$ cat src/rtl/fir_coef_loader.sv
// Shadow-bank coefficient loader for the FIR filter.
// Streams taps in over valid/ready and then swaps the full set onto `coefs` in one edge.
module fir_coef_loader #(
    parameter  int REGS_NUM = 2,
    parameter  int COEF_SZ  = 16,
    localparam int TAP_W    = (REGS_NUM > 1) ? $clog2(REGS_NUM) : 1
) (
    input  logic                    clk,
    input  logic                    rst_n,
    input  logic                    load_start,
    input  logic                    in_valid,
    input  logic [COEF_SZ-1:0]      in_data,
    output logic                    in_ready,
    output logic [REGS_NUM*32-1:0]  coefs,
    output logic                    busy,
    output logic                    done,
    output logic [TAP_W-1:0]        tap_idx
);

    localparam logic [TAP_W-1:0] LAST_TAP = TAP_W'(REGS_NUM - 1);

    typedef enum logic [1:0] {
        S_IDLE   = 2'd0,
        S_LOAD   = 2'd1,
        S_COMMIT = 2'd2
    } state_t;

    state_t                     r_state;
    logic signed [COEF_SZ-1:0]  r_shadow [REGS_NUM];
    logic [REGS_NUM*32-1:0]     r_coefs;
    logic                       r_done;
    logic [TAP_W-1:0]           r_tap_idx;
    logic [REGS_NUM*32-1:0]     w_packed;

    function automatic logic [31:0] sext32(input logic signed [COEF_SZ-1:0] c);
        return 32'(c);
    endfunction

    // Tap 0 lands in the most significant slot of the packed bus.
    always_comb begin
        w_packed = '0;
        for (int i = 0; i < REGS_NUM; i++) begin
            w_packed[(REGS_NUM-1-i)*32 +: 32] = sext32(r_shadow[i]);
        end
    end

    always_ff @(posedge clk or negedge rst_n) begin
        if (!rst_n) begin
            r_state   <= S_IDLE;
            r_coefs   <= '0;
            r_done    <= 1'b0;
            r_tap_idx <= '0;
            for (int i = 0; i < REGS_NUM; i++) begin
                r_shadow[i] <= '0;
            end
        end else begin
            r_done <= 1'b0;
            case (r_state)
                S_IDLE: begin
                    if (load_start) begin
                        r_state   <= S_LOAD;
                        r_tap_idx <= '0;
                    end
                end
                S_LOAD: begin
                    // A restart wins over a word presented in the same cycle.
                    if (load_start) begin
                        r_tap_idx <= '0;
                    end else if (in_valid) begin
                        r_shadow[r_tap_idx] <= in_data;
                        if (r_tap_idx == LAST_TAP) begin
                            r_state <= S_COMMIT;
                        end else begin
                            r_tap_idx <= r_tap_idx + TAP_W'(1);
                        end
                    end
                end
                S_COMMIT: begin
                    r_coefs   <= w_packed;
                    r_done    <= 1'b1;
                    r_tap_idx <= '0;
                    r_state   <= S_IDLE;
                end
                default: begin
                    r_state <= S_IDLE;
                end
            endcase
        end
    end

    assign in_ready = (r_state == S_LOAD);
    assign busy     = (r_state != S_IDLE);
    assign coefs    = r_coefs;
    assign done     = r_done;
    assign tap_idx  = r_tap_idx;

endmodule

$ cat config.mk
export PLATFORM = ihp-sg13g2
export DESIGN_NAME = fir_coef_loader
export DESIGN_NICKNAME = d
export VERILOG_FILES = /design/src/rtl/fir_coef_loader.sv
export SDC_FILE = /design/constraint.sdc
export NUM_CORES = 1
export LEC_CHECK = 0
export BUFFER_PORTS_ARGS = -buffer_cell sg13g2_buf_2
export CORE_MARGIN = 20
export CORE_UTILIZATION = 53
export CTS_BUF_LIST = sg13g2_buf_4 sg13g2_buf_8
export CTS_CLUSTER_SIZE = 7
export DETAILED_ROUTE_END_ITERATION = 12
export PLACE_DENSITY_LB_ADDON = 0.08
export SLEW_MARGIN = 5
export SYNTH_ARGS = -nofsm -noshare
export SYNTH_HDL_FRONTEND = slang
export SYNTH_SLANG_ARGS = --single-unit
$ cat constraint.sdc
create_clock -name clk -period 1.27 [get_ports clk]
set_clock_uncertainty 0.1 [all_clocks]
set_input_delay 0.127 -clock clk [delete_from_list [all_inputs] [get_ports clk]]
set_output_delay 0.127 -clock clk [all_outputs]
set_load 0.01 [all_outputs]
---- After elaboration in Yosys (flattened, before gate mapping) ----
Cells that the tools add are included.
word-level totals
  flip-flop bits (word level) ............. 84
  output and inout bits ................... 68
  input bits .............................. 20
operators by class
  mux-type cells .......................... 14
  bitwise logic cells ..................... 2
  reductions and logical operators ........ 7
  equality and inequality tests ........... 7
  $lt $le $gt $ge ......................... 2
  $add $sub $neg .......................... 1
operators with widths
  cell                                                       number
  bitwise mux 32 bit                                         1
  demux 16 bit (select 1 bit)                                1
  2-to-1 mux 16 bit                                          1
  2-to-1 mux 2 bit                                           4
  inequality test 2 bit (second input constant)              3
  AND reduction 3 bit                                        2
  2-to-1 mux 1 bit                                           5
  case mux 2 bit (2 select lines)                            1
  AND reduction 4 bit                                        1
  inequality test 3 bit (second input constant)              1
  case mux 1 bit (3 select lines)                            1
  nonzero test 3 bit                                         1
  == test 2 x 1 -> 1 bit (second input constant)             1
  == test 2 bit (second input constant)                      1
  greater-or-equal comparator 2 bit (second input constant)  1
  zero test 2 bit                                            1
  < comparator 2 x 1 -> 1 bit (second input constant)        1
  inequality test 2 x 1 -> 1 bit (second input constant)     1
  NOT 1 -> 2 bit                                             1
  nonzero test 2 bit                                         1
  adder 1 bit (second input constant)                        1
  logical AND 1 bit                                          1
  NOT 1 bit                                                  1

---- Depth between registers and ports, before layout ----
Gate-level depths: netlist of the first run.
  word-level depth ........................ 6
  mapped depth ............................ 5
  mapped depth without buffers ............ 3

---- Worst setup path after synthesis of the first run ----
OpenSTA, ideal clock, no wires.
  kind .................................... register to register
  start ................................... register r_state[1]
  end ..................................... register r_shadow[16] (netlist name)
  setup time .............................. 0.122 ns
  clock period less this slack ............ 1.106 ns
  cell stages (with the launch flop) ...... 5
  arrival time ............................ 0.884 ns
  slack ................................... 0.164 ns
  path through ............................ dfrbpq_1 > nand2b_2 > nor3_2 > buf_8 > mux2_1
between the ends
  cells in the longest elaborated chain, start to end .. 2
ends and longest elaborated chain
  item                             RTL line  text
  from (decl)                      28        state_t r_state;
  from (signal assigned)           49        r_state <= S_IDLE;
  from (signal assigned)           61        r_state <= S_LOAD;
  from (signal assigned)           72        r_state <= S_COMMIT;
  == test 2 x 1 -> 1 bit           58        case (r_state)
  AND reduction 3 bit (no line)    n/a
  to (signal, indexed assignment)  70        r_shadow[r_tap_idx] <= in_data;
  to (decl)                        29        logic signed [COEF_SZ-1:0] r_shadow [REGS_NUM];
No other way between the ends.
A chain may end at the register's enable or synchronous reset.

---- Worst setup path in the final report of the first run ----
  start ................................... input port load_start
  end ..................................... register r_shadow[26] (netlist name)
between the ends
  cells in the longest elaborated chain, start to end .. 2
ends and longest elaborated chain
  item                           RTL line  text
  from (decl)                    10        input logic load_start,
  NOT 1 bit (no line)            n/a
  AND reduction 3 bit (no line)  n/a
No other way between the ends.

==> flow_metrics.env, run 1 <==
export IMPL_via_count=1753
export IMPL_max_freq_mhz=864
export IMPL_cap_viol_max_count=0
export IMPL_numCtsBuffers=17
export IMPL_yosysUniqueCellTypes=20
export IMPL_rows=24
export IMPL_final_cell_mix="96 x buf_2, 68 x dfrbpq_1, 58 x mux2_1"
export IMPL_wl_um=9420
export IMPL_min_from="in_valid"
export IMPL_grt_max_degree=17
export IMPL_wl_metal4_um=214
export IMPL_endpoint_kind="flop"
export IMPL_synthCells=187
export IMPL_vias_per_cell=5.60
export IMPL_core_um2=8750
export IMPL_nWellTaps=0
export IMPL_cp_depth=6
export IMPL_synth_seq_area_share_pct=67.0
export IMPL_antenna_found_initial=0
export IMPL_crit_arrival_ns=1.27
export IMPL_cp_slowest_cell="dlygate4sd3_1"
export IMPL_drtAntennaViolNets=0
export IMPL_routed_top_layer="Metal4"
export IMPL_wl_metal2_um=5430
export IMPL_grt_setup_unrepaired="false"
export IMPL_critPathTopFamily="buffers and inverters"
export IMPL_worstSetupStartpointType="input port"
export IMPL_grt_overflow_total=0
export IMPL_reg2reg_depth=4
export IMPL_portBuffers=87
export IMPL_crit_type="in2reg"
export IMPL_ys_ff_latch=68
export IMPL_die_width_um=137
export IMPL_power_density_nw_per_um2=1180
export IMPL_power_leakage_nw=204
export IMPL_synth_area_leaders="dfrbpq_1 67%, mux2_1 21%, buf_1 4.8%, mux2_2 2.4%, buf_4 0.58%"
export IMPL_nFillCells=344
export IMPL_cts_root_buf="buf_4"
export IMPL_drt_first_pass_iters=6
export IMPL_yosys_warnings=1
export IMPL_drive_gt1_share_pct=39.3
export IMPL_failed_checks="fanout limit"
export IMPL_min_delay_path_depth=4
export IMPL_syn_to_final_growth_pct=29.6
export IMPL_timing_rr_end="r_shadow[26]$_DFFE_PN0P_"
export IMPL_place_congestion=0.583
export IMPL_tightest_slew_ns=0.208
export IMPL_holdWs_ns=0.0742
export IMPL_wl_per_cell_um=30.1
export IMPL_slew_limit_headroom_pct=91.7
export IMPL_nets=323
export IMPL_cp_cell_sequence="dlygate4sd3_1 -> buf_2 -> nand2b_1 -> nor3_2 -> buf_2 -> mux2_2"
export IMPL_syn_mean_instance_area_um2=26.6
export IMPL_grt_usage_pct=7.05
export IMPL_ir_worst_vdd_uv=7560
export IMPL_final_period_utilization_pct=91.2
export IMPL_dieArea_um2=18700
export IMPL_finalCriticalPeriod_ns=1.16
export IMPL_timing_setup_tns_ns=0
export IMPL_finalSetupViolCount=0
export IMPL_crit_top_cell="buf_2"
export IMPL_drt_iter0_markers=119
export IMPL_post_cts_setup_buffers=0
export IMPL_yosysTopAreaCellShare_pct=67.0
export IMPL_wl_metal3_um=3770
export IMPL_cts_tree="done"
export IMPL_cts_max_path_buffers=2
export IMPL_rrSetupSlack_ns=0.12
export IMPL_yosysTopAreaCell="dfrbpq_1"
export IMPL_clk_pin_slew_ns=0.03
export IMPL_cp_data_required_time_ns=1.38
export IMPL_hold_end="tap_idx$_DFFE_PN0P_"
export IMPL_syn_area_um2=4980
export IMPL_final_max_slew_viol_count=0
export IMPL_synth_nets=207
export IMPL_dp_hpwl_um=7230
export IMPL_min_path_type="in2reg"
export IMPL_drv_fanout=1
export IMPL_drcViolationCount=0
export IMPL_grt_pass1_wl_um=14300
export IMPL_io_pins=88
export IMPL_clk_latency_ns=0.33
export IMPL_slowest_delay_ns=0.37
export IMPL_status="finished with violations"
export IMPL_fp_dieH_um=137
export IMPL_antennaDiodeCount=0
export IMPL_rr_startpoint="r_state[1]$_DFFE_PN0P_"
export IMPL_clkSinkCount=68
export IMPL_crit_buf_inv=3
export IMPL_final_common_cell="buf_2"
export IMPL_grt_pass1_vias=1963
export IMPL_cts_max_level=4
export IMPL_initial_core_util_pct=56.8
export IMPL_hold_viol=0
export IMPL_cp_max_fo=8
==> power breakdown <==
part / internal, W / switching [W] / total (W)
clock network: 0.000976 / 0.000594 / 0.00157
logic: 0.000930 / 0.000676 / 0.00161
registers: 0.00409 / 0.000316 / 0.00441
==> sequential cells by signal, summed over array words and instances, names as in the netlist <==
signal / cells
coefs: 32
tap_idx: 1
r_state: 2
r_shadow: 32
done: 1
==> cells in the mapped netlist <==
cell type	instances
a21o_1	1
a21oi_1	1
buf_1	33
buf_2	3
buf_4	2
buf_8	1
dfrbpq_1	68
inv_1	3
mux2_1	58
mux2_2	6
nand2_1	2
nand2b_1	1
nand2b_2	1
nor2_1	1
nor2b_1	1
nor3_1	1
nor3_2	1
o21ai_1	1
or2_2	1
or3_2	1
==> tightest hold or removal path: cells and delay by family <==
family | cells | cell delay, ns
AOI/OAI and AO/OA | 2 | 0.21
buffers and inverters | 1 | 0.06
and+or+nand+nor | 1 | 0.07
==> cells by family (layout without fill, tap and decap cells) <==
| kind of cell | count (synthesis) | after routing | share of synthesized area [%] |
|---|---|---|---|
| compound gates | 3 | 3 | 0.620 |
| buf+inv | 42 | 168 | 6.75 |
| flops | 68 | 68 | 67.0 |
| mux | 64 | 64 | 23.6 |
| simple gates | 10 | 10 | 2.12 |
==> layout make-up <==
type,instances,area (um2),share of cell area (%)
clock inverter,12,65.3,1.01
timing repair buffer,136,1330,20.7
inverter,3,16.3,0.253
multi-input combinational,77,1310,20.3
clock buffer,17,392,6.08
sequential,68,3330,51.7
==> routing by layer <==
| layer | vias to the layer above | track usage [%] |
|---|---|---|
| Metal5 | - | 0 |
| Metal4 | 0 | 0.246 |
| Metal3 | 25 | 10.1 |
| Metal2 | 818 | 19.1 |
| Metal1 | 910 | - |
==> metrics by stage <==
step           area [um2]  setup WS, ns  cells  power (W)  util [%]
4_1_cts              6450        0.0976    313    0.00766      73.7
3_5_place_dp         5680         0.121    265    0.00604      64.9
3_3_place_gp         5680         0.179    265    0.00596      64.9
5_1_grt              6450        0.0463    313    0.00789      73.7
6_report             6450         0.112    313    0.00758      73.7
2_1_floorplan        4980         0.164    187    0.00524         -
==> worst max-delay path by stage <==
stage | startpoint | to | slack, ns
6_report | load_start | r_shadow[26]$_DFFE_PN0P_ | 0.11
5_1_grt | r_state[1]$_DFFE_PN0P_ | coefs[3]$_DFFE_PN0P_ | 0.05
4_1_cts | load_start | r_shadow[26]$_DFFE_PN0P_ | 0.1
3_5_place_dp | r_state[1]$_DFFE_PN0P_ | r_shadow[26]$_DFFE_PN0P_ | 0.12
3_3_place_gp | r_state[1]$_DFFE_PN0P_ | coefs[34]$_DFFE_PN0P_ | 0.18
2_1_floorplan | r_state[1]$_DFFE_PN0P_ | r_shadow[16]$_DFFE_PN0P_ | 0.16
==> repair_timing <==
action / CTS / global route
hold buffers: 19 / 0
endpoints found under the setup margin: 0 / 0
endpoints found under the hold margin: 39 / 0
resized for setup: 0 / 0
Note: power is estimated with default switching activity, not from simulation.
==> inputs of run 2 (changes only) <==
--- a/config.mk
+++ b/config.mk
@@ -8,3 +8,4 @@
 export BUFFER_PORTS_ARGS = -buffer_cell sg13g2_buf_2
-export CORE_MARGIN = 20
+export CORE_ASPECT_RATIO = 2
+export CORE_MARGIN = 30
 export CORE_UTILIZATION = 53
==> constraint.sdc (replaced) <==
create_clock -name clk -period 1.27 [get_ports clk]
set_clock_uncertainty 0.1 [all_clocks]
set_input_delay 0.1905 -clock clk [delete_from_list [all_inputs] [get_ports clk]]
set_output_delay 0.1905 -clock clk [all_outputs]
set_load 0.01 [all_outputs]
==> flow_metrics.env, run 2 (synthesized netlist as in run 1, its figures left out) <==
export IMPL_initial_core_util_pct=53.6
export IMPL_grt_overflow_total=0
export IMPL_final_period_utilization_pct=92.5
export IMPL_antennaDiodeCount=0
export IMPL_cp_data_required_time_ns=1.38
export IMPL_cts_max_level=4
export IMPL_wl_um=9780
export IMPL_crit_arrival_ns=1.29
export IMPL_cp_cell_sequence="dlygate4sd3_1 -> buf_2 -> nand2b_1 -> or3_2 -> buf_4 -> mux2_1"
export IMPL_slowest_delay_ns=0.36
export IMPL_portBuffers=87
export IMPL_grt_usage_pct=5.48
export IMPL_clkSinkCount=68
export IMPL_placed_area_um2=5720
export IMPL_power_leakage_nw=237
export IMPL_final_cell_mix="94 x buf_2, 68 x dfrbpq_1, 58 x mux2_1"
export IMPL_power_density_nw_per_um2=1180
export IMPL_drt_first_pass_iters=3
export IMPL_tightest_slew_ns=0.232
export IMPL_die_width_um=129
export IMPL_slew_limit_headroom_pct=90.7
export IMPL_endpoint_kind="flop"
export IMPL_switching_power_w=0.00160
export IMPL_core_um2=9280
export IMPL_timing_setup_tns_ns=0
export IMPL_combPwrFrac_pct=21.6
export IMPL_clk_latency_ns=0.33
export IMPL_ir_worst_vdd_uv=8340
export IMPL_finalSetupViolCount=0
export IMPL_vias_per_cell=5.42
export IMPL_dieArea_um2=25300
export IMPL_final_cell_area_um2=6470
export IMPL_dp_hpwl_um=7780
export IMPL_rows=36
export IMPL_seqCellArea_um2=3330
export IMPL_cts_tree="done"
export IMPL_numCtsBuffers=17
export IMPL_clockPowerShare_pct=20.6
export IMPL_fp_dieH_um=197
export IMPL_nFillCells=379
export IMPL_status="finished with violations"
export IMPL_final_common_cell="buf_2"
export IMPL_cp_max_fo=6
export IMPL_final_max_slew_viol_count=0
export IMPL_crit_type="in2reg"
export IMPL_worstSetupStartpointType="input port"
export IMPL_drive_gt1_share_pct=40.3
export IMPL_cap_viol_max_count=0
export IMPL_via_count=1681
export IMPL_setup_slack_ns=0.0947
export IMPL_cp_slowest_cell="dlygate4sd3_1"
export IMPL_drt_iter0_markers=78
export IMPL_wl_per_cell_um=31.6
export IMPL_syn_to_final_growth_pct=30.0
export IMPL_hold_viol=0
export IMPL_finalCriticalPeriod_ns=1.18
export IMPL_min_path_type="in2async"
export IMPL_grt_max_degree=17
export IMPL_antenna_found_initial=0
export IMPL_io_pins=88
export IMPL_grt_setup_unrepaired="false"
export IMPL_failed_checks="fanout limit"
export IMPL_drv_fanout=1
export IMPL_clk_pin_slew_ns=0.03
export IMPL_drtAntennaViolNets=0
export IMPL_nets=320
export IMPL_holdWs_ns=0.129
export IMPL_nWellTaps=0
export IMPL_cts_root_buf="buf_4"
export IMPL_sw_frac_of_total_pct=21.0
export IMPL_grt_pass1_vias=1923
export IMPL_pwr_share_seq_pct=57.8
export IMPL_postCtsResizedCells=0
export IMPL_max_freq_mhz=851
export IMPL_multi_input_area_um2=1310
export IMPL_grt_pass1_wl_um=14300
export IMPL_pre_cts_ws_ns=0.141
export IMPL_place_congestion=0.599
export IMPL_cts_max_path_buffers=2
export IMPL_drcViolationCount=0
export IMPL_internal_power_w=0.00601
==> run 2: changes by cell type in the layout (fill, tap and decap cells not counted), sizes merged <==
| cell | delta |
|---|---|
| buf | -2 |
| dlygate4sd3 | -1 |
==> run 2: through the flow <==
stage,power [W],utilization [%],cells
2_1_floorplan,0.00524,-,187
3_3_place_gp,0.00604,61.6,262
3_5_place_dp,0.00609,61.6,263
4_1_cts,0.00771,69.6,309
5_1_grt,0.00795,69.7,310
6_report,0.00761,69.7,310
==> run 2: area by class of cell <==
class	instances	area share, %
multi-input cells	77	20.2
clock buffers	17	6.06
flip-flops and latches	68	51.5
clock inverters	12	1.01
inverters	3	0.252
repair buffers	133	21.0
==> run 2: final timing paths <==
path	from	cells after the start	slack (ns)	end
max	load_start	6	0.09	r_shadow[13]$_DFFE_PN0P_
min	rst_n	2	0.13	r_shadow[8]$_DFFE_PN0P_
max reg2reg	r_state[1]$_DFFE_PN0P_	4	0.14	coefs[36]$_DFFE_PN0P_
min reg2reg	coefs[41]$_DFFE_PN0P_	1	0.22	coefs[41]$_DFFE_PN0P_
max in group asynchronous	rst_n	4	0.55	r_shadow[9]$_DFFE_PN0P_
min in group clk	coefs[41]$_DFFE_PN0P_	1	0.22	coefs[41]$_DFFE_PN0P_
==> run 2: critical path, delay by kind of cell <==
family / cells / cell delay, ns
and+or+nand+nor: 2 / 0.40
buffers and inverters: 3 / 0.56
muxes: 1 / 0.13
==> run 2: power by group through the flow <==
stage,Clock (W),Combinational [W],Sequential [W]
3_5_place_dp,0,0.00165,0.00444
3_3_place_gp,0,0.00163,0.00441
4_1_cts,0.00159,0.00170,0.00441
2_1_floorplan,0,0.000790,0.00445
5_1_grt,0.00167,0.00180,0.00448
6_report,0.00157,0.00165,0.00440
==> run 2: layer usage <==
metal | up-vias | wire length [um] | GRT usage (%)
Metal3 | 2 | 4830 | 9.46
Metal4 | 0 | 4 | 0
Metal1 | 903 | - | -
Metal5 | - | 0 | 0
Metal2 | 776 | 4950 | 12.7
==> run 2: what timing repair did <==
action / CTS / global route
setup buffers: 0 / 0
hold buffers: 17 / 1
hold endpoints to repair: 34 / 1
==> inputs of run 3 (changes only) <==
==> constraint.sdc (replaced) <==
create_clock -name clk -period 1.27 [get_ports clk]
set_clock_uncertainty 0.1 [all_clocks]
set_input_delay 0.127 -clock clk [delete_from_list [all_inputs] [get_ports clk]]
set_output_delay 0.127 -clock clk [all_outputs]
set_load 0.01 [all_outputs]
==> flow_metrics.env, run 3 (synthesized netlist as in run 1, its figures left out) <==
export IMPL_status="finished with violations"
export IMPL_failed_checks="fanout limit"
export IMPL_crit_top_cell="buf_2"
export IMPL_grt_setup_unrepaired="false"
export IMPL_endpoint_kind="primary output"
export IMPL_antennaDiodeCount=0
export IMPL_wl_per_cell_um=32.2
export IMPL_grt_max_degree=17
export IMPL_clockPowerShare_pct=20.6
export IMPL_clk_latency_ns=0.33
export IMPL_placedCellCount=261
export IMPL_drt_first_pass_iters=4
export IMPL_tightest_slew_ns=0.222
export IMPL_instances_no_fill=309
export IMPL_core_um2=9280
export IMPL_timing_setup_tns_ns=0
export IMPL_finalCriticalPeriod_ns=1.15
export IMPL_crit_arrival_ns=0.93
export IMPL_cap_viol_max_count=0
export IMPL_grt_usage_pct=5.53
export IMPL_final_common_cell="buf_2"
export IMPL_cp_slowest_cell="dfrbpq_1"
export IMPL_hold_viol=0
export IMPL_clk_pin_slew_ns=0.03
export IMPL_rows=36
export IMPL_grt_pass1_vias=1922
export IMPL_cts_max_path_buffers=2
export IMPL_cp_max_fo=8
export IMPL_reg2reg_depth=4
export IMPL_initial_core_util_pct=53.6
export IMPL_switching_power_w=0.00161
export IMPL_drv_fanout=1
export IMPL_crit_type="reg2out"
export IMPL_drcViolationCount=0
export IMPL_power_density_nw_per_um2=1180
export IMPL_min_delay_path_depth=4
export IMPL_crit_buf_inv=3
export IMPL_pwr_share_seq_pct=57.8
export IMPL_dieArea_um2=25300
export IMPL_max_freq_mhz=867
export IMPL_portBuffers=87
export IMPL_cp_data_required_time_ns=1.04
export IMPL_via_count=1693
export IMPL_vias_per_cell=5.48
export IMPL_dp_hpwl_um=7830
export IMPL_power_leakage_nw=234
export IMPL_cp_depth=3
export IMPL_sw_frac_of_total_pct=21.1
export IMPL_final_max_slew_viol_count=0
export IMPL_numCtsBuffers=17
export IMPL_cts_max_level=4
export IMPL_antenna_found_initial=0
export IMPL_finalSetupViolCount=0
export IMPL_final_period_utilization_pct=90.9
export IMPL_die_width_um=129
export IMPL_grt_pass1_wl_um=14400
export IMPL_nWellTaps=0
export IMPL_cts_tree="done"
export IMPL_cts_root_buf="buf_4"
export IMPL_min_path_type="in2reg"
export IMPL_fp_dieH_um=197
export IMPL_ir_worst_vdd_uv=10600
export IMPL_drt_iter0_markers=135
export IMPL_drtAntennaViolNets=0
export IMPL_io_pins=88
export IMPL_combPwrFrac_pct=21.6
export IMPL_wl_um=9950
export IMPL_critPathTopFamily="buffers and inverters"
export IMPL_slowest_delay_ns=0.21
export IMPL_final_cell_mix="101 x buf_2, 68 x dfrbpq_1, 58 x mux2_1"
export IMPL_drive_gt1_share_pct=42.1
export IMPL_post_cts_setup_buffers=0
export IMPL_clkSinkCount=68
export IMPL_place_congestion=0.588
export IMPL_slew_limit_headroom_pct=91.1
export IMPL_cp_cell_sequence="buf_1 -> buf_2 -> buf_2"
export IMPL_worstSetupStartpointType="flop"
export IMPL_grt_overflow_total=0
export IMPL_syn_to_final_growth_pct=29.5
export IMPL_nets=319
export IMPL_internal_power_w=0.00601
## run 3: cell types whose count changed in the layout (fill, tap and decap cells not counted), sizes merged
cell / previous run / this run
buf: 132 / 130
dlygate4sd3: 18 / 19
## run 3: timing repair
action / 4_1_cts / 5_1_grt
hold buffers: 19 / 0
setup endpoints to repair: 0 / 8
resized for setup: 0 / 1
hold endpoints to repair: 39 / 0
## run 3: through the flow
| stage | total power [W] | instance area, um2 | util (%) | setup slack [ns] | hold WS (ns) |
|---|---|---|---|---|---|
| after floorplan | 0.00524 | 4980 | - | 0.164 | 0.122 |
| after global placement | 0.00602 | 5670 | 61.2 | 0.160 | 0.203 |
| after detailed placement | 0.00607 | 5670 | 61.2 | 0.139 | 0.209 |
| after CTS | 0.00770 | 6440 | 69.4 | 0.0555 | 0.0366 |
| after global routing | 0.00796 | 6440 | 69.4 | 0.0287 | 0.0447 |
| final | 0.00762 | 6440 | 69.4 | 0.116 | 0.0524 |
## run 3: tightest hold or removal path, stage by stage
cell      delay [ns]
buf_2           0.06
nand2b_1        0.07
o21ai_1         0.07
a21o_1          0.12
## run 3: per-layer routing
metal | vias to the layer above | GRT usage, % | wire length, um
Metal1 | 904 | - | -
Metal2 | 786 | 12.9 | 5010
Metal3 | 3 | 9.50 | 4910
Metal4 | 0 | 0 | 22
Metal5 | - | 0 | 0
## run 3: final timing paths
| kind | from | to | slack, ns |
|---|---|---|---|
| worst min-delay path | in_valid | tap_idx$_DFFE_PN0P_ | 0.05 |
| worst max-delay path | coefs[31]$_DFFE_PN0P_ | coefs[25] | 0.12 |
| min in group asynchronous | rst_n | coefs[34]$_DFFE_PN0P_ | 0.31 |
| worst max register to register | r_state[1]$_DFFE_PN0P_ | coefs[34]$_DFFE_PN0P_ | 0.13 |
| max in group asynchronous | rst_n | r_shadow[23]$_DFFE_PN0P_ | 0.41 |
| worst min register to register | coefs[0]$_DFFE_PN0P_ | coefs[0]$_DFFE_PN0P_ | 0.22 |
## run 3: power by group through the flow
stage / clock network (W) / logic (W) / registers (W)
after floorplan: 0 / 0.000790 / 0.00445
after global placement: 0 / 0.00161 / 0.00441
after detailed placement: 0 / 0.00163 / 0.00444
after CTS: 0.00159 / 0.00169 / 0.00442
after global routing: 0.00169 / 0.00179 / 0.00448
final: 0.00157 / 0.00164 / 0.00440
## run 3: final cells by class
class                      instances  area, um2
multi-input combinational         77       1310
fill                             405       2830
clock buffer                      17        392
clock inverter                    12       65.3
timing repair buffer             132       1330
inverter                           3       16.3
sequential                        68       3330
